This design was run with a modified .lib file in place of the original IHP SG13G2 PDK's. Gate delays, capacitances and power were changed (see the excerpt below), so these are not the results of the original IHP SG13G2. The PDK's .lef, .gds and wire RC files are unchanged.

## config.mk

```make
export PLATFORM = ihp-sg13g2
export DESIGN_NAME = mac_seq_ctrl_flat
export DESIGN_NICKNAME = d
export VERILOG_FILES = /design/src/rtl/mac_seq_ctrl_if.sv /design/src/rtl/mac_seq_ctrl.sv /design/src/flat_wrapper.sv
export SDC_FILE = /design/constraint.sdc
export NUM_CORES = 1
export LEC_CHECK = 0
export BUFFER_PORTS_ARGS = -buffer_cell sg13g2_buf_2
export CORE_ASPECT_RATIO = 0.7
export CORE_UTILIZATION = 53
export CTS_CLUSTER_SIZE = 7
export DETAILED_ROUTE_END_ITERATION = 10
export GPL_TIMING_DRIVEN = 0
export LIB_FILES = /design/modified/sg13g2_stdcell_typ_1p20V_25C.lib
export PLACE_DENSITY = 0.81
export RECOVER_POWER = 50
export SYNTH_ARGS = -nofsm -noshare
export SYNTH_HDL_FRONTEND = slang
export SYNTH_SLANG_ARGS = --single-unit
```

## constraint.sdc

```tcl
create_clock -name clk -period 1.3 [get_ports clk]
set_clock_uncertainty 0.05 [all_clocks]
set_input_delay 0.13 -clock clk [delete_from_list [all_inputs] [get_ports clk]]
set_output_delay 0.13 -clock clk [all_outputs]
set_load 0.05 [all_outputs]
```

## src/rtl/mac_seq_ctrl_if.sv

```systemverilog
// rtl/mac_seq_ctrl_if.sv - command, operand stream and mac-side signals of the mac job sequencer
interface mac_seq_ctrl_if #(
  parameter int LEN_W = 8
);
  logic             start;
  logic [LEN_W-1:0] len;
  logic [7:0]       in_opa;
  logic [7:0]       in_opb;
  logic             in_valid;
  logic             in_ready;
  logic [7:0]       mac_opa;
  logic [7:0]       mac_opb;
  logic             mac_clr;
  logic [15:0]      mac_out;
  logic             busy;
  logic             done;
  logic [15:0]      result;
  logic             ovf;

  // master: operand source, job requester and the mac itself
  modport master (
    output start, len, in_opa, in_opb, in_valid, mac_out,
    input  in_ready, mac_opa, mac_opb, mac_clr, busy, done, result, ovf
  );

  modport slave (
    input  start, len, in_opa, in_opb, in_valid, mac_out,
    output in_ready, mac_opa, mac_opb, mac_clr, busy, done, result, ovf
  );
endinterface

```

## src/rtl/mac_seq_ctrl.sv

```systemverilog
// rtl/mac_seq_ctrl.sv - job sequencer feeding operand pairs to an 8x8->16 accumulate unit
module mac_seq_ctrl #(
  parameter int LEN_W   = 8,
  parameter int MAC_LAT = 1
) (
  input  logic          clk,
  input  logic          clr,
  mac_seq_ctrl_if.slave bus
);
  localparam int DCNT_W = (MAC_LAT < 1) ? 1 : $clog2(MAC_LAT + 1);

  typedef enum logic [2:0] {
    S_IDLE,
    S_CLEAR,
    S_RUN,
    S_DRAIN,
    S_DONE
  } state_t;

  state_t            state;
  state_t            state_nxt;
  logic [LEN_W-1:0]  remain;
  logic [DCNT_W-1:0] dcnt;
  logic [15:0]       prev;
  logic [7:0]        mac_opa_q;
  logic [7:0]        mac_opb_q;
  logic [15:0]       result_q;
  logic              ovf_q;
  logic              in_ready_c;
  logic              mac_clr_c;
  logic              busy_c;
  logic              done_c;
  logic              accept;
  logic              last_beat;

  assign accept    = bus.in_valid & in_ready_c;
  assign last_beat = accept && (remain == LEN_W'(1));

  always_ff @(posedge clk or posedge clr) begin
    if (clr) begin
      state <= S_IDLE;
    end else begin
      state <= state_nxt;
    end
  end

  always_comb begin
    state_nxt  = state;
    in_ready_c = 1'b0;
    mac_clr_c  = 1'b0;
    busy_c     = 1'b1;
    done_c     = 1'b0;
    case (state)
      S_IDLE: begin
        busy_c = 1'b0;
        if (bus.start) begin
          state_nxt = (bus.len == '0) ? S_DONE : S_CLEAR;
        end
      end
      S_CLEAR: begin
        mac_clr_c = 1'b1;
        state_nxt = S_RUN;
      end
      S_RUN: begin
        in_ready_c = (remain != '0);
        if (last_beat) begin
          state_nxt = S_DRAIN;
        end
      end
      S_DRAIN: begin
        if (dcnt == '0) begin
          state_nxt = S_DONE;
        end
      end
      S_DONE: begin
        done_c    = 1'b1;
        state_nxt = S_IDLE;
      end
      default: begin
        busy_c    = 1'b0;
        state_nxt = S_IDLE;
      end
    endcase
  end

  // The mac has no enable: every edge without an accepted beat feeds 0*0.
  always_ff @(posedge clk or posedge clr) begin
    if (clr) begin
      mac_opa_q <= '0;
      mac_opb_q <= '0;
      remain    <= '0;
      dcnt      <= '0;
      prev      <= '0;
      result_q  <= '0;
      ovf_q     <= 1'b0;
    end else begin
      mac_opa_q <= accept ? bus.in_opa : 8'd0;
      mac_opb_q <= accept ? bus.in_opb : 8'd0;
      case (state)
        S_IDLE: begin
          if (bus.start) begin
            remain <= bus.len;
            if (bus.len == '0) begin
              result_q <= '0;
              ovf_q    <= 1'b0;
            end
          end
        end
        S_CLEAR: begin
          prev  <= '0;
          ovf_q <= 1'b0;
        end
        S_RUN: begin
          if (accept) begin
            remain <= remain - LEN_W'(1);
          end
          if (last_beat) begin
            dcnt <= DCNT_W'(MAC_LAT);
          end
          if (bus.mac_out < prev) begin
            ovf_q <= 1'b1;
          end
          prev <= bus.mac_out;
        end
        S_DRAIN: begin
          if (dcnt != '0) begin
            dcnt <= dcnt - DCNT_W'(1);
          end else begin
            result_q <= bus.mac_out;
          end
          if (bus.mac_out < prev) begin
            ovf_q <= 1'b1;
          end
          prev <= bus.mac_out;
        end
        default: begin
        end
      endcase
    end
  end

  assign bus.in_ready = in_ready_c;
  assign bus.mac_clr  = mac_clr_c;
  assign bus.busy     = busy_c;
  assign bus.done     = done_c;
  assign bus.mac_opa  = mac_opa_q;
  assign bus.mac_opb  = mac_opb_q;
  assign bus.result   = result_q;
  assign bus.ovf      = ovf_q;
endmodule
```

## src/flat_wrapper.sv

```systemverilog
// flat-port wrapper written by rule: the top's interface ports become plain ports
module mac_seq_ctrl_flat 
#(
  parameter int LEN_W   = 8,
  parameter int MAC_LAT = 1
)
  (clk, clr, bus_start, bus_len, bus_in_opa, bus_in_opb, bus_in_valid, bus_mac_out, bus_in_ready, bus_mac_opa, bus_mac_opb, bus_mac_clr, bus_busy, bus_done, bus_result, bus_ovf);
  mac_seq_ctrl_if #(.LEN_W(LEN_W)) bus_i ();
  input  logic clk;
  input  logic clr;
  input wire logic [$bits(bus_i.start)-1:0] bus_start;
  input wire logic [$bits(bus_i.len)-1:0] bus_len;
  input wire logic [$bits(bus_i.in_opa)-1:0] bus_in_opa;
  input wire logic [$bits(bus_i.in_opb)-1:0] bus_in_opb;
  input wire logic [$bits(bus_i.in_valid)-1:0] bus_in_valid;
  input wire logic [$bits(bus_i.mac_out)-1:0] bus_mac_out;
  output wire logic [$bits(bus_i.in_ready)-1:0] bus_in_ready;
  output wire logic [$bits(bus_i.mac_opa)-1:0] bus_mac_opa;
  output wire logic [$bits(bus_i.mac_opb)-1:0] bus_mac_opb;
  output wire logic [$bits(bus_i.mac_clr)-1:0] bus_mac_clr;
  output wire logic [$bits(bus_i.busy)-1:0] bus_busy;
  output wire logic [$bits(bus_i.done)-1:0] bus_done;
  output wire logic [$bits(bus_i.result)-1:0] bus_result;
  output wire logic [$bits(bus_i.ovf)-1:0] bus_ovf;
  assign bus_i.start = bus_start;
  assign bus_i.len = bus_len;
  assign bus_i.in_opa = bus_in_opa;
  assign bus_i.in_opb = bus_in_opb;
  assign bus_i.in_valid = bus_in_valid;
  assign bus_i.mac_out = bus_mac_out;
  assign bus_in_ready = bus_i.in_ready;
  assign bus_mac_opa = bus_i.mac_opa;
  assign bus_mac_opb = bus_i.mac_opb;
  assign bus_mac_clr = bus_i.mac_clr;
  assign bus_busy = bus_i.busy;
  assign bus_done = bus_i.done;
  assign bus_result = bus_i.result;
  assign bus_ovf = bus_i.ovf;
  mac_seq_ctrl #(.LEN_W(LEN_W), .MAC_LAT(MAC_LAT)) u_core (.clk(clk), .clr(clr), .bus(bus_i));
endmodule
```

## ihp-sg13g2_excerpts/config.mk

```make
# Excerpt of ihp-sg13g2/config.mk
# The design's config.mk overrides what is set with ?=.
export DONT_USE_CELLS += \
sg13g2_lgcp_1 \
sg13g2_sighold \
sg13g2_slgcp_1 \
sg13g2_dfrbp_2
export IO_PLACER_V ?= Metal2
export IO_PLACER_H ?= Metal3
export MIN_ROUTING_LAYER    ?= Metal2
export MAX_ROUTING_LAYER    ?= Metal5
```

## ihp-sg13g2_excerpts/tech.lef

```lef
# Excerpt of ihp-sg13g2/lef/sg13g2_tech.lef
LAYER Metal1
  TYPE ROUTING ;
  DIRECTION HORIZONTAL ;
  PITCH 0.42 ;
  WIDTH 0.16 ;
END Metal1
LAYER Metal2
  TYPE ROUTING ;
  DIRECTION VERTICAL ;
  PITCH 0.48 ;
  WIDTH 0.20 ;
END Metal2
LAYER Metal3
  TYPE ROUTING ;
  DIRECTION HORIZONTAL ;
  PITCH 0.42 ;
  WIDTH 0.20 ;
END Metal3
LAYER Metal4
  TYPE ROUTING ;
  DIRECTION VERTICAL ;
  PITCH 0.48 ;
  WIDTH 0.20 ;
END Metal4
LAYER Metal5
  TYPE ROUTING ;
  DIRECTION HORIZONTAL ;
  PITCH 0.42 ;
  WIDTH 0.20 ;
END Metal5
# Excerpt of ihp-sg13g2/lef/sg13g2_stdcell.lef
SITE CoreSite
  CLASS CORE ;
  SIZE 0.48 BY 3.78 ;
END CoreSite
```

## ihp-sg13g2_excerpts/setRC.tcl

```tcl
# Excerpt of ihp-sg13g2/setRC.tcl
# kohm/um and pF/um, for estimates until the routed wires are extracted.
set_layer_rc -layer Metal2 -resistance 2.53519E-03 -capacitance 1.69121E-04
set_layer_rc -layer Metal3 -resistance 1.54329E-03 -capacitance 1.82832E-04
set_layer_rc -layer Metal4 -resistance 6.31424E-04 -capacitance 1.66454E-04
set_layer_rc -layer Metal5 -resistance 6.84051E-04 -capacitance 8.57431E-05
set_wire_rc -signal -resistance 2.07259E-03 -capacitance 1.73072E-04
set_wire_rc -clock -resistance 2.48603E-03 -capacitance 1.44812E-04
```

## ihp-sg13g2_excerpts/modified/cells.lib

```liberty
/* Modified .lib (not the original IHP SG13G2 values) */
/* An excerpt, not the whole library; the values are the modified ones that the flow read. It holds,
   for a selection of cell families, the type with the most total area after synthesis of the first
   run. It also covers part of the worst setup path after synthesis of the first run. Some of that
   path's arcs have their delay table, with only the index points near the path's slews and loads.
   Where several tables fit an arc's edges, the slowest sets its delay; tables that set no delay on
   this path are left out. Further tables are examples, with their first few index points only.
   Everything else is left out. */
/* /design/modified/sg13g2_stdcell_typ_1p20V_25C.lib (modified) */
library (sg13g2_stdcell_typ_1p20V_25C) {
  delay_model : table_lookup;
  capacitive_load_unit (1,pf);
  leakage_power_unit : "1pW";
  time_unit : "1ns";
  voltage_unit : "1V";
  nom_voltage : 1.2;
  power_lut_template (POWER_7x7ds1) {
    variable_1 : input_transition_time;
    variable_2 : total_output_net_capacitance;
  }
  lu_table_template (TIMING_DELAY_7x7ds1) {
    variable_1 : input_net_transition;
    variable_2 : total_output_net_capacitance;
  }
  power_lut_template (passive_POWER_7x1ds1) {
    variable_1 : input_transition_time;
  }
  cell (sg13g2_a22oi_1) {
    area : 10.8486;
    cell_leakage_power : 138.865;
    pin (Y) {
      direction : "output";
      function : "!((A1*A2)+(B1*B2))";
      timing () {
        related_pin : "A1";
        timing_sense : negative_unate;
        timing_type : combinational;
        cell_rise (TIMING_DELAY_7x7ds1) {
          index_1 ("0.0186, 0.0966");
          index_2 ("0.001, 0.0234, 0.039");
          values ( \
            "0.0346082, 0.118752, 0.176474", \
            "0.0524979, 0.140068, 0.198029" \
          );
        }
      }
    }
    pin (A1) {
      direction : "input";
      capacitance : 0.00279325;
    }
    pin (A2) {
      direction : "input";
      capacitance : 0.00278612;
    }
    pin (B1) {
      direction : "input";
      capacitance : 0.00273408;
    }
    pin (B2) {
      direction : "input";
      capacitance : 0.00271385;
    }
  }
  cell (sg13g2_and2_1) {
    area : 9.072;
    cell_leakage_power : 145.867;
    pin (X) {
      direction : "output";
      function : "(A*B)";
      timing () {
        related_pin : "B";
        timing_sense : positive_unate;
        timing_type : combinational;
        cell_rise (TIMING_DELAY_7x7ds1) {
          index_1 ("0.0186, 0.0966");
          index_2 ("0.001, 0.0234, 0.039");
          values ( \
            "0.0396841, 0.0782359, 0.102646", \
            "0.0569979, 0.0959918, 0.120434" \
          );
        }
      }
      internal_power () {
        related_pin : "B";
        rise_power (POWER_7x7ds1) {
          index_1 ("0.0186, 0.0966, 0.174");
          index_2 ("0.001, 0.0234");
          values ( \
            "0.0129524, 0.0136195", \
            "0.0125438, 0.013141", \
            "0.0124694, 0.0129672" \
          );
        }
      }
    }
    pin (A) {
      direction : "input";
      capacitance : 0.00236458;
    }
    pin (B) {
      direction : "input";
      capacitance : 0.00235859;
    }
  }
  cell (sg13g2_buf_4) {
    area : 14.5152;
    pin (X) {
      direction : "output";
      function : "A";
      timing () {
        related_pin : "A";
        timing_sense : positive_unate;
        timing_type : combinational;
        cell_rise (TIMING_DELAY_7x7ds1) {
          index_1 ("0.0186, 0.0966, 0.174");
          index_2 ("0.001, 0.0936");
          values ( \
            "0.0559815, 0.115713", \
            "0.088924, 0.14959", \
            "0.112235, 0.174854" \
          );
        }
      }
    }
    pin (A) {
      direction : "input";
      capacitance : 0.00399832;
    }
  }
  cell (sg13g2_buf_8) {
    area : 23.5872;
    cell_leakage_power : 831.228;
    pin (X) {
      direction : "output";
      function : "A";
    }
    pin (A) {
      direction : "input";
      capacitance : 0.00925104;
    }
  }
  cell (sg13g2_dfrbpq_1) {
    area : 48.9888;
    cell_leakage_power : 827.036;
    pin (Q) {
      direction : "output";
      function : "IQ";
      timing () {
        related_pin : "CLK";
        timing_sense : non_unate;
        timing_type : rising_edge;
        cell_rise (TIMING_DELAY_7x7ds1) {
          index_1 ("0.0186, 0.0966");
          index_2 ("0.001, 0.0234");
          values ( \
            "0.117234, 0.166167", \
            "0.145412, 0.194776" \
          );
        }
      }
    }
    pin (CLK) {
      direction : "input";
      capacitance : 0.00243732;
      internal_power () {
        rise_power (passive_POWER_7x1ds1) {
          index_1 ("0.0186, 0.0966");
          values ( \
            "0.012041, 0.0116199" \
          );
        }
      }
    }
    pin (D) {
      direction : "input";
      capacitance : 0.00124927;
    }
    pin (RESET_B) {
      direction : "input";
      capacitance : 0.00447626;
    }
    ff (IQ,IQN) {
      clear : "RESET_B'";
      clocked_on : "CLK";
      next_state : "D";
    }
  }
  cell (sg13g2_inv_1) {
    area : 5.4432;
    cell_leakage_power : 79.384;
    pin (Y) {
      direction : "output";
      function : "!(A)";
      timing () {
        related_pin : "A";
        timing_sense : negative_unate;
        timing_type : combinational;
        cell_rise (TIMING_DELAY_7x7ds1) {
          index_1 ("0.0186, 0.0966");
          index_2 ("0.001, 0.0234, 0.039");
          values ( \
            "0.0143953, 0.0594278, 0.0896959", \
            "0.0278834, 0.0891653, 0.120639" \
          );
        }
      }
    }
    pin (A) {
      direction : "input";
      capacitance : 0.00352696;
    }
  }
  cell (sg13g2_mux2_1) {
    area : 18.144;
    cell_leakage_power : 268.51;
    pin (X) {
      direction : "output";
      function : "(!S*A0)+(S*A1)";
      timing () {
        related_pin : "S";
        timing_sense : negative_unate;
        timing_type : combinational;
        when : "(A0 * !A1)";
        cell_fall (TIMING_DELAY_7x7ds1) {
          index_1 ("0.0186, 0.0966");
          index_2 ("0.001, 0.0234, 0.039");
          values ( \
            "0.0776199, 0.114623, 0.134854", \
            "0.0963155, 0.133278, 0.153578" \
          );
        }
      }
      internal_power () {
        related_pin : "S";
        rise_power (POWER_7x7ds1) {
          index_1 ("0.0186, 0.0966");
          index_2 ("0.001, 0.0234, 0.039");
          values ( \
            "0.0108014, 0.0112543, 0.011287", \
            "0.0106927, 0.0111226, 0.0111921" \
          );
        }
      }
    }
    pin (A0) {
      direction : "input";
      capacitance : 0.00311422;
    }
    pin (A1) {
      direction : "input";
      capacitance : 0.00323076;
    }
    pin (S) {
      direction : "input";
      capacitance : 0.00565635;
    }
  }
  cell (sg13g2_nand2b_1) {
    area : 9.072;
    pin (Y) {
      direction : "output";
      function : "!(!A_N*B)";
      timing () {
        related_pin : "B";
        timing_sense : negative_unate;
        timing_type : combinational;
        cell_fall (TIMING_DELAY_7x7ds1) {
          index_1 ("0.0186, 0.0966");
          index_2 ("0.001, 0.0234, 0.039");
          values ( \
            "0.021199, 0.0742034, 0.110019", \
            "0.0342547, 0.094061, 0.130394" \
          );
        }
      }
    }
    pin (A_N) {
      direction : "input";
      capacitance : 0.0027803;
    }
    pin (B) {
      direction : "input";
      capacitance : 0.00375146;
    }
  }
  cell (sg13g2_nand3_1) {
    area : 9.072;
    cell_leakage_power : 70.6197;
    pin (Y) {
      direction : "output";
      function : "!(A*B*C)";
    }
    pin (A) {
      direction : "input";
      capacitance : 0.00357091;
    }
    pin (B) {
      direction : "input";
      capacitance : 0.00373177;
    }
    pin (C) {
      direction : "input";
      capacitance : 0.00369417;
    }
  }
  cell (sg13g2_nor2b_1) {
    area : 9.072;
    cell_leakage_power : 226.649;
    pin (Y) {
      direction : "output";
      function : "!(A+!B_N)";
    }
    pin (A) {
      direction : "input";
      capacitance : 0.00274807;
    }
    pin (B_N) {
      direction : "input";
      capacitance : 0.00212997;
    }
  }
  cell (sg13g2_nor2b_2) {
    area : 12.7008;
    pin (Y) {
      direction : "output";
      function : "!(A+!B_N)";
      timing () {
        related_pin : "B_N";
        timing_sense : positive_unate;
        timing_type : combinational;
        cell_rise (TIMING_DELAY_7x7ds1) {
          index_1 ("0.0186, 0.0966, 0.174");
          index_2 ("0.001, 0.0468, 0.078");
          values ( \
            "0.0392786, 0.106991, 0.15189", \
            "0.058292, 0.126063, 0.171105", \
            "0.070915, 0.139083, 0.184107" \
          );
        }
      }
    }
    pin (A) {
      direction : "input";
      capacitance : 0.00533135;
    }
    pin (B_N) {
      direction : "input";
      capacitance : 0.00251964;
    }
  }
  cell (sg13g2_o21ai_1) {
    area : 9.072;
    cell_leakage_power : 117.775;
    pin (Y) {
      direction : "output";
      function : "!((A1+A2)*B1)";
      timing () {
        related_pin : "B1";
        timing_sense : negative_unate;
        timing_type : combinational;
        when : "(!A1 * A2)";
        cell_rise (TIMING_DELAY_7x7ds1) {
          index_1 ("0.0186, 0.0966, 0.174");
          index_2 ("0.001, 0.0234");
          values ( \
            "0.020969, 0.0830904", \
            "0.0399936, 0.117805", \
            "0.0500098, 0.14676" \
          );
        }
      }
    }
    pin (A1) {
      direction : "input";
      capacitance : 0.00300068;
    }
    pin (A2) {
      direction : "input";
      capacitance : 0.00297313;
    }
    pin (B1) {
      direction : "input";
      capacitance : 0.00285657;
    }
  }
  cell (sg13g2_or3_1) {
    area : 12.7008;
    cell_leakage_power : 169.473;
    pin (X) {
      direction : "output";
      function : "(A+B+C)";
      timing () {
        related_pin : "A";
        timing_sense : positive_unate;
        timing_type : combinational;
        cell_rise (TIMING_DELAY_7x7ds1) {
          index_1 ("0.0186, 0.0966, 0.174");
          index_2 ("0.001, 0.0234");
          values ( \
            "0.0329238, 0.0674205", \
            "0.0537754, 0.0884733", \
            "0.0679519, 0.103207" \
          );
        }
      }
    }
    pin (A) {
      direction : "input";
      capacitance : 0.00267206;
    }
    pin (B) {
      direction : "input";
      capacitance : 0.00260346;
    }
    pin (C) {
      direction : "input";
      capacitance : 0.00247517;
    }
  }
  cell (sg13g2_xnor2_1) {
    area : 14.5152;
    cell_leakage_power : 175.29;
    pin (Y) {
      direction : "output";
      function : "!(A^B)";
      timing () {
        related_pin : "A";
        timing_sense : non_unate;
        timing_type : combinational;
        cell_rise (TIMING_DELAY_7x7ds1) {
          index_1 ("0.0186, 0.0966");
          index_2 ("0.001, 0.0234, 0.039");
          values ( \
            "0.041341, 0.141675, 0.210024", \
            "0.0622727, 0.166123, 0.234748" \
          );
        }
      }
    }
    pin (A) {
      direction : "input";
      capacitance : 0.00449743;
    }
    pin (B) {
      direction : "input";
      capacitance : 0.00407065;
    }
  }
}
```

# results with the modified .lib
**Word level (Yosys, flattened, before mapping)**

Index checks and enable logic that the tools add are counted.

- Register bits after elaboration: 61
- Word-level logic and storage cells: 65
- Input port bits: 44

- Equal/unequal tests: 11
- Bitwise gates (word level): 1
- Magnitude comparators: 1
- Reductions and logical operators: 16
- Multiplexer cells: 26
- Add/subtract/negate cells: 2

Operators with widths:

| cell | number |
|---|---|
| 16-bit case mux with 2 select lines | 2 |
| 16-bit two-way mux | 3 |
| 8-bit two-way mux | 4 |
| 16-bit < comparator | 1 |
| 8-bit case mux with 2 select lines | 1 |
| 3-bit two-way mux | 4 |
| 3-bit case mux with 4 select lines | 1 |
| 1-bit two-way mux | 9 |
| 8-bit by 1-bit == test with 1-bit output, second input constant | 1 |
| 8-bit zero test | 1 |
| 2-bit by 1-bit != test with 1-bit output, second input constant | 4 |
| 4-bit AND reduction | 2 |
| 2-bit nonzero test | 4 |
| 8-bit nonzero test | 1 |
| 8-bit by 1-bit subtractor with 8-bit output, second input constant | 1 |
| 3-bit by 2-bit == test with 1-bit output, second input constant | 2 |
| 3-bit AND reduction | 2 |
| 2-bit != test, second input constant | 2 |
| 4-bit OR reduction | 1 |
| 3-bit by 1-bit == test with 1-bit output, second input constant | 1 |
| 3-bit == test, second input constant | 1 |
| 3-bit zero test | 1 |
| 1-bit case mux with 3 select lines | 1 |
| 3-bit nonzero test | 1 |
| other kinds (6) | 6 |

**Depth between registers and ports, before layout**

Gate-level depths: netlist of the first run.

- Word-level depth: 6
- Mapped depth: 8
- Mapped depth without buffers: 5

**Least setup slack after synthesis of the first run**

OpenSTA, ideal clock, no wires.

- Kind: register to register
- Start point: register u_core.state[1]
- End point: register u_core.result_q[0] (netlist: u_core.bus.result[0])
- Library setup time: 0.088 ns
- Data arrival time: 0.648 ns
- Path buffers: 3
- Cell stages (with the launch flop): 9
- Path slack: 0.514 ns
- Clock period less this slack: 0.786 ns
- Cell sequence: dfrbpq_1 -> nor2b_2 -> and2_1 -> buf_2 -> nand2b_1 -> o21ai_1 -> buf_4 -> buf_8 -> mux2_1

- Word-level cells in the longest chain between the ends: 3

RTL lines:

| item | line | RTL |
|---|---|---|
| start: declaration | mac_seq_ctrl.sv:20 | `state_t state;` |
| start signal: assignment | mac_seq_ctrl.sv:43 | `state <= state_nxt;` |
| 3-bit by 2-bit == test with 1-bit output or 3-bit zero test (tied branches) | mac_seq_ctrl.sv:99 | `case (state)` |
| 2-bit != test (no source line), or another cell as far along | n/a |  |
| 4-bit AND reduction (no source line) | n/a |  |
| end signal: assignment | mac_seq_ctrl.sv:129 | `result_q <= bus.mac_out;` |
| end: declaration | mac_seq_ctrl.sv:27 | `logic [15:0] result_q;` |

Several ways; a longest one is shown, not always the timed one.
A chain may end at the register's enable or synchronous reset.

**Worst setup path in the final report of the first run**

- Start point: register u_core.state[1]
- End point: register u_core.result_q[7] (netlist: u_core.bus.result[7])

Same word-level chain as after synthesis.

**The excerpt's cells in the synthesized netlist of the first run**

Instances and area:

| library cell | number | area of all instances (sq um) |
|---|---|---|
| dfrbpq_1 | 61 | 2988.3 |
| and2_1 | 37 | 335.7 |
| mux2_1 | 17 | 308.4 |
| a22oi_1 | 21 | 227.8 |
| o21ai_1 | 17 | 154.2 |
| inv_1 | 25 | 136.1 |
| nand3_1 | 14 | 127.0 |
| nand2b_1 | 13 | 117.9 |
| nor2b_1 | 12 | 108.9 |
| xnor2_1 | 4 | 58.1 |
| buf_8 | 2 | 47.2 |
| or3_1 | 3 | 38.1 |
| buf_4 | 1 | 14.5 |
| nor2b_2 | 1 | 12.7 |
| types not in the excerpt (14) | 66 | 626.0 |
| all cells | 294 | 5300.9 |

**Slew, load and delay along the worst setup path after synthesis of the first run**

OpenSTA, ideal clock, no wires.

- Kind: register to register
- Launch clock arrival: 0.0000 ns

Arcs:

| library cell | arc | edge in and out | slew at the input (ns) | load (pF) | cell delay (ns) | output arrival (ns) |
|---|---|---|---|---|---|---|
| dfrbpq_1 | CLK to Q | rise to rise | 0.0000 | 0.0166 | 0.1446 | 0.1446 |
| nor2b_2 | B_N to Y | rise to rise | 0.0579 | 0.0118 | 0.0648 | 0.2095 |
| and2_1 | B to X | rise to rise | 0.0362 | 0.0029 | 0.0468 | 0.2563 |
| buf_2 | A to X | rise to rise | 0.0152 | 0.0232 | 0.0699 | 0.3262 |
| nand2b_1 | B to Y | rise to fall | 0.0459 | 0.0028 | 0.0302 | 0.3563 |
| o21ai_1 | B1 to Y | fall to rise | 0.0191 | 0.0042 | 0.0299 | 0.3862 |
| buf_4 | A to X | rise to rise | 0.0653 | 0.0494 | 0.1072 | 0.4934 |
| buf_8 | A to X | rise to rise | 0.0523 | 0.0526 | 0.0731 | 0.5665 |
| mux2_1 | S to X | rise to fall | 0.0321 | 0.0013 | 0.0813 | 0.6478 |

- Data arrival time: 0.6478 ns
- Required time: 1.1621 ns
- Path slack: 0.5143 ns

# results with the modified .lib
==> flow_summary.ini, run 1 <==
[outcome]
status = finished, violations left
violations = max-fanout violations

[clocking]
post-cts-setup-buffer-count = 0
clk_latency_ns = 0.26
clk_transition_reported_paths_ns = 0.02
post_cts_resized = 0
cts.sinks = 61
root_buffer = buf_4
cts_buffers = 17
cts_max_level = 4
cts_tree = built
hold_buffers = 42
clock_path_buffers = 2

[synth]
syn_area_per_cell_um2 = 18.0
synth_top_area_share_pct = 56.4
synth_nets = 338
yosys.area.top_type = dfrbpq_1
synth_ff_type = dfrbpq_1
yosysSeqAreaShare_pct = 56.4
synth.area.top_cells = dfrbpq_1 (56%), and2_1 (6.3%), mux2_1 (5.8%)
ys_ff_latch = 61
synth_common_cells = dfrbpq_1 (61), and2_1 (37), inv_1 (25)
synthDistinctLibCells = 28
netlist_instances = 294
ys_warn_count = 1
synth_area_mm2 = 0.00530
synth_most_common_cell = dfrbpq_1

[placed_design]
pre_cts_ws_ns = 0.125
portBuffers = 80
hpwl_mm = 8.44
gp_congestion = 0.476

[drt]
drt_iter0_markers = 144
wl_metal3_mm = 5.23
viasPerCell = 5.89
drc_errors = 0
firstDrtPassIters = 4
final_antenna_net_count = 0
metal4_length_um = 282
routedWlPerCell_um = 25.7
drt-metal2-wl_mm = 6.19
dr_total_vias = 2679
wirelength_mm = 11.7

[setup_path]
crit_chain = nor2b_2 -> and2_1 -> buf_2 -> buf_1 -> nand2b_1 -> o21ai_1 -> buf_4 -> buf_8 -> buf_1 -> mux2_1
end_kind = flip-flop
critPathSlowestCell = buf_1
critPathBufInv = 5
cpPeakStageDelay_ns = 0.18
crit_arrival_ns = 1.32
crit_path_start_kind = flip-flop
critPathMaxFanout = 8
crit_required_ns = 1.42
crit_top_cell = buf_1
crit_family = buffers and inverters
criticalPathCategory = reg2reg

[global_route]
grt_pass1_vias = 2823
gr-total-overflow = 0
grt_use_total_pct = 8.89
grt_pass1_wl_mm = 18.3
grt_max_degree = 17
antenna_found_initial = 0

[die]
start_util_pct = 56.1
die_h_um = 119
design.die.area_mm2 = 0.0183
fp.dieW_um = 155
tap_cells = 0
ioPinCount = 81
core_area_mm2 = 0.00945
row_count = 21

[layout]
diodes = 0
nNetsFinal = 498
fillCellCount = 381
drive_gt1_share_pct = 20.2
synthToLayoutAreaGrowth_pct = 36.6
final_util_pct = 76.7

[timing]
hold_ws_ns = 0.161
fin_setup_tns_ns = 0
relSlewSlack_pct = 91.7
setup_slack_ns = 0.103
final_hold_viol_count = 0
tightestPinTransition_ns = 0.209
slew_viol_final = 0
min_period_ns = 1.20
setup_viol = 0
period_share_pct = 92.1
drv_fanout = 1
fmax_mhz = 835
rsz0062_at_grt = no

[power_and_ir_drop]
ir_worst_vdd_mv = 12.0
p_leak_uw = 0.309
p_per_area_mw_per_mm2 = 1110

[worst_hold_path]
hp-class = reg2reg

[job]
cap_violations = 0
[cells in the final DEF, fill, tap and decap left out]
cell type,instances
or4_1,1
and3_1,2
nand3b_1,4
nor3_1,5
nor2b_2,1
nand2b_1,13
nor2_1,13
nor4_1,8
nand4_1,4
a22oi_1,21
xor2_1,1
buf_2,71
xnor2_1,4
buf_1,40
nand3_1,14
nor2b_1,12
and2_1,37
o21ai_1,17
buf_4,2
dlygate4sd3_1,42
dfrbpq_1,61
a221oi_1,3
mux2_1,17
buf_8,18
or2_1,2
nand2_1,5
a21oi_1,9
or3_1,3
inv_1,25
[registers in the layout, indices dropped and copies added, names as in the netlist]
signal and cells:
u_core.bus.mac_opa 8, u_core.bus.mac_opb 8, u_core.bus.ovf 1, u_core.bus.result 16, u_core.dcnt 1, u_core.prev 16
u_core.remain 8, u_core.state 3
[power breakdown]
group,switching [uW],internal [uW]
Sequential,313,3780
Combinational,1510,1070
Clock,508,869
[cell type report]
cell class / instances / area [um2] / area share [%]
sequential: 61 / 2990 / 41.3
multi-input combinational: 196 / 2040 / 28.2
timing repair buffer: 141 / 1530 / 21.1
clock buffer: 20 / 414 / 5.71
inverter: 25 / 136 / 1.88
buffer: 12 / 132 / 1.83
[metrics by stage]
| step | total power, uW | instances | area, um2 |
|---|---|---|---|
| 6_report | 8050 | 455 | 7240 |
| 4_1_cts | 8060 | 455 | 7260 |
| 3_3_place_gp | 6440 | 374 | 6030 |
| 3_5_place_dp | 6590 | 393 | 6170 |
| 5_1_grt | 8420 | 455 | 7240 |
| 2_1_floorplan | 5860 | 294 | 5300 |
[worst reg2reg max path: stages, from the launching register on]
cell      delay (ns)
dfrbpq_1        0.17
nor2b_2         0.08
and2_1          0.05
buf_2           0.05
buf_1           0.13
nand2b_1        0.05
o21ai_1         0.04
buf_4           0.13
buf_8           0.07
buf_1           0.18
mux2_1          0.12
[final timing paths]
path,cells past startpoint,start,slack [ns],end
worst max register to register,10,u_core.state[1],0.10,u_core.bus.result[7]
min in group asynchronous,4,clr,0.21,u_core.bus.result[14]
worst min register to register,1,u_core.bus.result[8],0.16,u_core.bus.result[8]
worst max-delay path,10,u_core.state[1],0.10,u_core.bus.result[7]
worst min-delay path,1,u_core.bus.result[8],0.16,u_core.bus.result[8]
max in group asynchronous,5,clr,0.79,u_core.remain[7]
[routing by layer]
metal,global-route usage [%],part of all wire (%),up-vias
Metal3,14.2,45,60
Metal1,-,-,1382
Metal4,0.177,2.4,2
Metal2,22.2,53,1235
Metal5,0,0.043,-
[kinds of logic after synthesis]
| logic type | synth area share (%) |
|---|---|
| AND/OR/NAND/NOR | 21.8 |
| flip-flops | 56.4 |
| AO/OA/AOI/OAI | 9.57 |
| buffers and inverters | 5.07 |
| multiplexers | 5.82 |
| XOR/XNOR | 1.37 |
Power figures use the tool's default switching activity.
==> inputs of run 2 (changes only) <==
PLACE_DENSITY = unset   (was 0.81)
PLACE_DENSITY_LB_ADDON = 0.05   (was unset)
# results with the modified .lib
==> flow_summary.ini, run 2 (synthesized netlist as in run 1, its figures left out) <==
[setup_path]
end_kind = flip-flop
criticalPathCategory = reg2reg
endpoint = u_core.bus.result[6]
crit_required_ns = 1.42
crit_arrival_ns = 1.31
reg2reg_to = u_core.bus.result[6]
crit_path_start_kind = flip-flop
critPathMaxFanout = 8
rrSetupSlack_ns = 0.11
r2r_cells = 10
startpoint = u_core.state[1]
reg2reg_from = u_core.state[1]

[drt]
drt_iter0_markers = 110
routedWlPerCell_um = 24.5
wirelength_mm = 11.1
wl_metal3_mm = 4.61
viasPerCell = 5.64
drt-metal2-wl_mm = 6.23
metal4_length_um = 247
dr_total_vias = 2548
firstDrtPassIters = 4
drc_errors = 0
final_antenna_net_count = 0

[die]
start_util_pct = 56.1
ioPinCount = 81
row_count = 21
fp.dieW_um = 155
die_h_um = 119
design.die.area_mm2 = 0.0183
core_area_mm2 = 0.00945
tap_cells = 0

[worst_hold_path]
hp-class = in2reg
min_from = bus_len[6]
hold_depth = 3

[timing]
fmax_mhz = 837
period_share_pct = 91.9
slew_viol_final = 0
fin_setup_tns_ns = 0
hold_ws_ns = 0.0106
drv_fanout = 1
setup_slack_ns = 0.106
min_period_ns = 1.19
tightestPinTransition_ns = 0.201
final_hold_viol_count = 0
setup_viol = 0
rsz0062_at_grt = no
relSlewSlack_pct = 92.0

[clocking]
cts_buffers = 17
post_cts_resized = 0
cts.sinks = 61
clk_transition_reported_paths_ns = 0.02
cts_tree = built
hold_buffers = 40
root_buffer = buf_4
post-cts-setup-buffer-count = 0
clock_path_buffers = 2
clk_latency_ns = 0.26
cts_max_level = 4

[global_route]
grt_use_total_pct = 8.41
antenna_found_initial = 0
grt_max_degree = 17
gr-total-overflow = 0
grt_pass1_wl_mm = 17.3
grt_pass1_vias = 2614

[placed_design]
portBuffers = 80
hpwl_mm = 8.10
dpl-instance-area_mm2 = 0.00616
pre_cts_ws_ns = 0.113
gp_congestion = 0.470

[layout]
synthToLayoutAreaGrowth_pct = 35.8
diodes = 0
drive_gt1_share_pct = 19.9
mostFrequentLayoutCell = buf_2
final_util_pct = 76.2
postLayoutCellArea_mm2 = 0.00720
fillCellCount = 411
final_cell_mix = buf_2 (69), dfrbpq_1 (61), buf_1 (41)
nNetsFinal = 495

[outcome]
status = finished, violations left
violations = max-fanout violations

[job]
cap_violations = 0

[power_and_ir_drop]
ir_worst_vdd_mv = 21.0
p_leak_uw = 0.303
p_per_area_mw_per_mm2 = 1110
[run 2: changes by cell type in the layout (fill, tap and decap cells not counted)]
cell,before,now
dlygate4sd3_1,42,40
buf_1,40,41
buf_2,71,69
[run 2: layout make-up]
type	instances	area (um2)	area share (%)
clock buffers	20	414	5.75
flip-flops and latches	61	2990	41.5
inverters	25	136	1.89
plain buffers	12	132	1.84
multi-input cells	196	2040	28.4
repair buffers	138	1480	20.6
[run 2: worst min path at each step]
stage                                 end
finish                   u_core.remain[6]
global placement              u_core.dcnt
global route             u_core.remain[6]
floorplan           u_core.bus.mac_opa[0]
detailed placement  u_core.bus.result[13]
CTS                      u_core.remain[6]
[run 2: worst max-delay path, cell delays in order, from the launching register on]
cell      delay [ns]
dfrbpq_1        0.17
nor2b_2         0.08
and2_1          0.05
buf_2           0.06
buf_1           0.13
nand2b_1        0.05
o21ai_1         0.04
buf_4           0.12
buf_8           0.07
buf_1           0.17
mux2_1          0.12
[run 2: layer usage]
| layer | vias up | share of wire [%] | track usage (%) |
|---|---|---|---|
| Metal5 | - | 0.027 | 0 |
| Metal4 | 2 | 2.2 | 0.152 |
| Metal3 | 50 | 42 | 12.4 |
| Metal2 | 1120 | 56 | 22.4 |
| Metal1 | 1376 | - | - |
[run 2: metrics by stage]
step	power (uW)	cells
floorplan	5860	294
global placement	6450	374
detailed placement	6590	392
CTS	8040	452
global route	8380	452
finish	8010	452
[run 2: power breakdown]
group	switching (uW)	total, uW	internal (uW)
Sequential	304	4080	3780
Combinational	1480	2550	1070
Clock	509	1380	869
Total	2300	8010	5710
==> inputs of run 3 (changes only) <==
BUFFER_PORTS_ARGS = -buffer_cell sg13g2_buf_4   (was -buffer_cell sg13g2_buf_2)
CTS_BUF_LIST = sg13g2_buf_16   (was unset)
PLACE_DENSITY = 0.81   (was unset)
PLACE_DENSITY_LB_ADDON = unset   (was 0.05)
# results with the modified .lib
==> flow_summary.ini, run 3 (synthesized netlist as in run 1, its figures left out) <==
[global_route]
antenna_found_initial = 0
grt_pass1_vias = 2638
gr-total-overflow = 0
grt_max_degree = 17
grt_pass1_wl_mm = 17.5
grt_use_total_pct = 8.57

[placed_design]
hpwl_mm = 8.52
portBuffers = 80
gp_congestion = 0.471

[setup_path]
cpPeakStageDelay_ns = 0.17
crit_family = buffers and inverters
critPathMaxFanout = 8
critPathSlowestCell = dfrbpq_1
crit_path_start_kind = flip-flop
crit_required_ns = 1.32
crit_arrival_ns = 1.23
critPathBufInv = 4
criticalPathCategory = reg2reg
end_kind = flip-flop
crit_chain = nor2b_1 -> buf_8 -> buf_1 -> nand3_1 -> o21ai_1 -> buf_2 -> buf_1 -> a21oi_1 -> a21oi_1

[die]
core_area_mm2 = 0.00945
start_util_pct = 56.1
fp.dieW_um = 155
design.die.area_mm2 = 0.0183
row_count = 21
die_h_um = 119
tap_cells = 0
ioPinCount = 81

[clocking]
clock_path_buffers = 2
cts_tree = built
cts_buffers = 17
root_buffer = buf_16
clk_latency_ns = 0.17
cts_max_level = 4
cts.sinks = 61
post_cts_resized = 0
clk_transition_reported_paths_ns = 0.02

[job]
cap_violations = 0

[drt]
wirelength_mm = 11.5
dr_total_vias = 2555
drt_iter0_markers = 133
drc_errors = 0
routedWlPerCell_um = 27.2
final_antenna_net_count = 0
viasPerCell = 6.05
firstDrtPassIters = 4
drt-metal2-wl_mm = 5.89
wl_metal3_mm = 5.38
metal4_length_um = 227

[timing]
final_hold_viol_count = 0
period_share_pct = 93.0
setup_viol = 0
drv_fanout = 1
slew_viol_final = 0
min_period_ns = 1.21
tightestPinTransition_ns = 0.200
fin_setup_tns_ns = 0
relSlewSlack_pct = 92.0
rsz0062_at_grt = no
fmax_mhz = 827

[layout]
final_cell_mix = dfrbpq_1 (61), buf_1 (58), buf_4 (47)
synthToLayoutAreaGrowth_pct = 37.5
nNetsFinal = 465
drive_gt1_share_pct = 16.4
final_util_pct = 77.2
fillCellCount = 374
diodes = 0
mostFrequentLayoutCell = dfrbpq_1

[power_and_ir_drop]
ir_worst_vdd_mv = 16.4
p_leak_uw = 0.306
p_per_area_mw_per_mm2 = 1240

[worst_hold_path]
hp-class = in2reg

[outcome]
status = finished, violations left
violations = max-fanout violations
-- run 3: power by group --
| part | internal (uW) | switching (uW) |
|---|---|---|
| combinational | 1020 | 1510 |
| sequential | 3780 | 305 |
| clock | 1740 | 682 |
-- run 3: routing by layer --
layer | share of wire (%) | vias to the layer above | global-route usage [%]
Metal2 | 51 | 1192 | 21.2
Metal1 | - | 1317 | -
Metal4 | 2.0 | 0 | 0
Metal3 | 47 | 46 | 14.0
Metal5 | 0 | - | 0
-- run 3: path summary, 6_finish.rpt --
check	slack (ns)	startpoint	cells past startpoint	to
max reg2reg	0.09	u_core.state[1]	9	u_core.remain[1]
min in group asynchronous	0.39	clr	4	u_core.bus.result[14]
max	0.09	u_core.state[1]	9	u_core.remain[1]
min reg2reg	0.16	u_core.bus.result[10]	1	u_core.bus.result[10]
min	0.02	bus_in_opb[7]	2	u_core.bus.mac_opb[7]
max in group asynchronous	0.43	clr	6	u_core.bus.ovf
-- run 3: per-stage QoR --
stage / total power [uW] / worst slack (ns) / hold WS [ns] / std cells / cell area, um2
floorplan: 5860 / 0.343 / 0.134 / 294 / 5300
global placement: 6610 / 0.0302 / 0.155 / 374 / 6460
detailed placement: 6750 / 0.127 / 0.159 / 393 / 6600
CTS: 9210 / 0.121 / 0.000484 / 414 / 7400
global route: 9410 / 0.0414 / 0.0000877 / 422 / 7290
finish: 9040 / 0.0904 / 0.0162 / 422 / 7290
-- run 3: timing repair --
item | CTS | global route
hold endpoints to repair | 1 | 8
setup buffers | 0 | 0
hold buffers | 1 | 8
-- run 3: area by class of cell --
| class | instances | area, um2 | share of cell area (%) |
|---|---|---|---|
| clock inverter | 3 | 16.3 | 0.224 |
| buffer | 12 | 132 | 1.82 |
| inverter | 25 | 136 | 1.87 |
| multi-input combinational | 196 | 2040 | 28.0 |
| timing repair buffer | 108 | 1210 | 16.5 |
| clock buffer | 17 | 771 | 10.6 |
| sequential | 61 | 2990 | 41.0 |
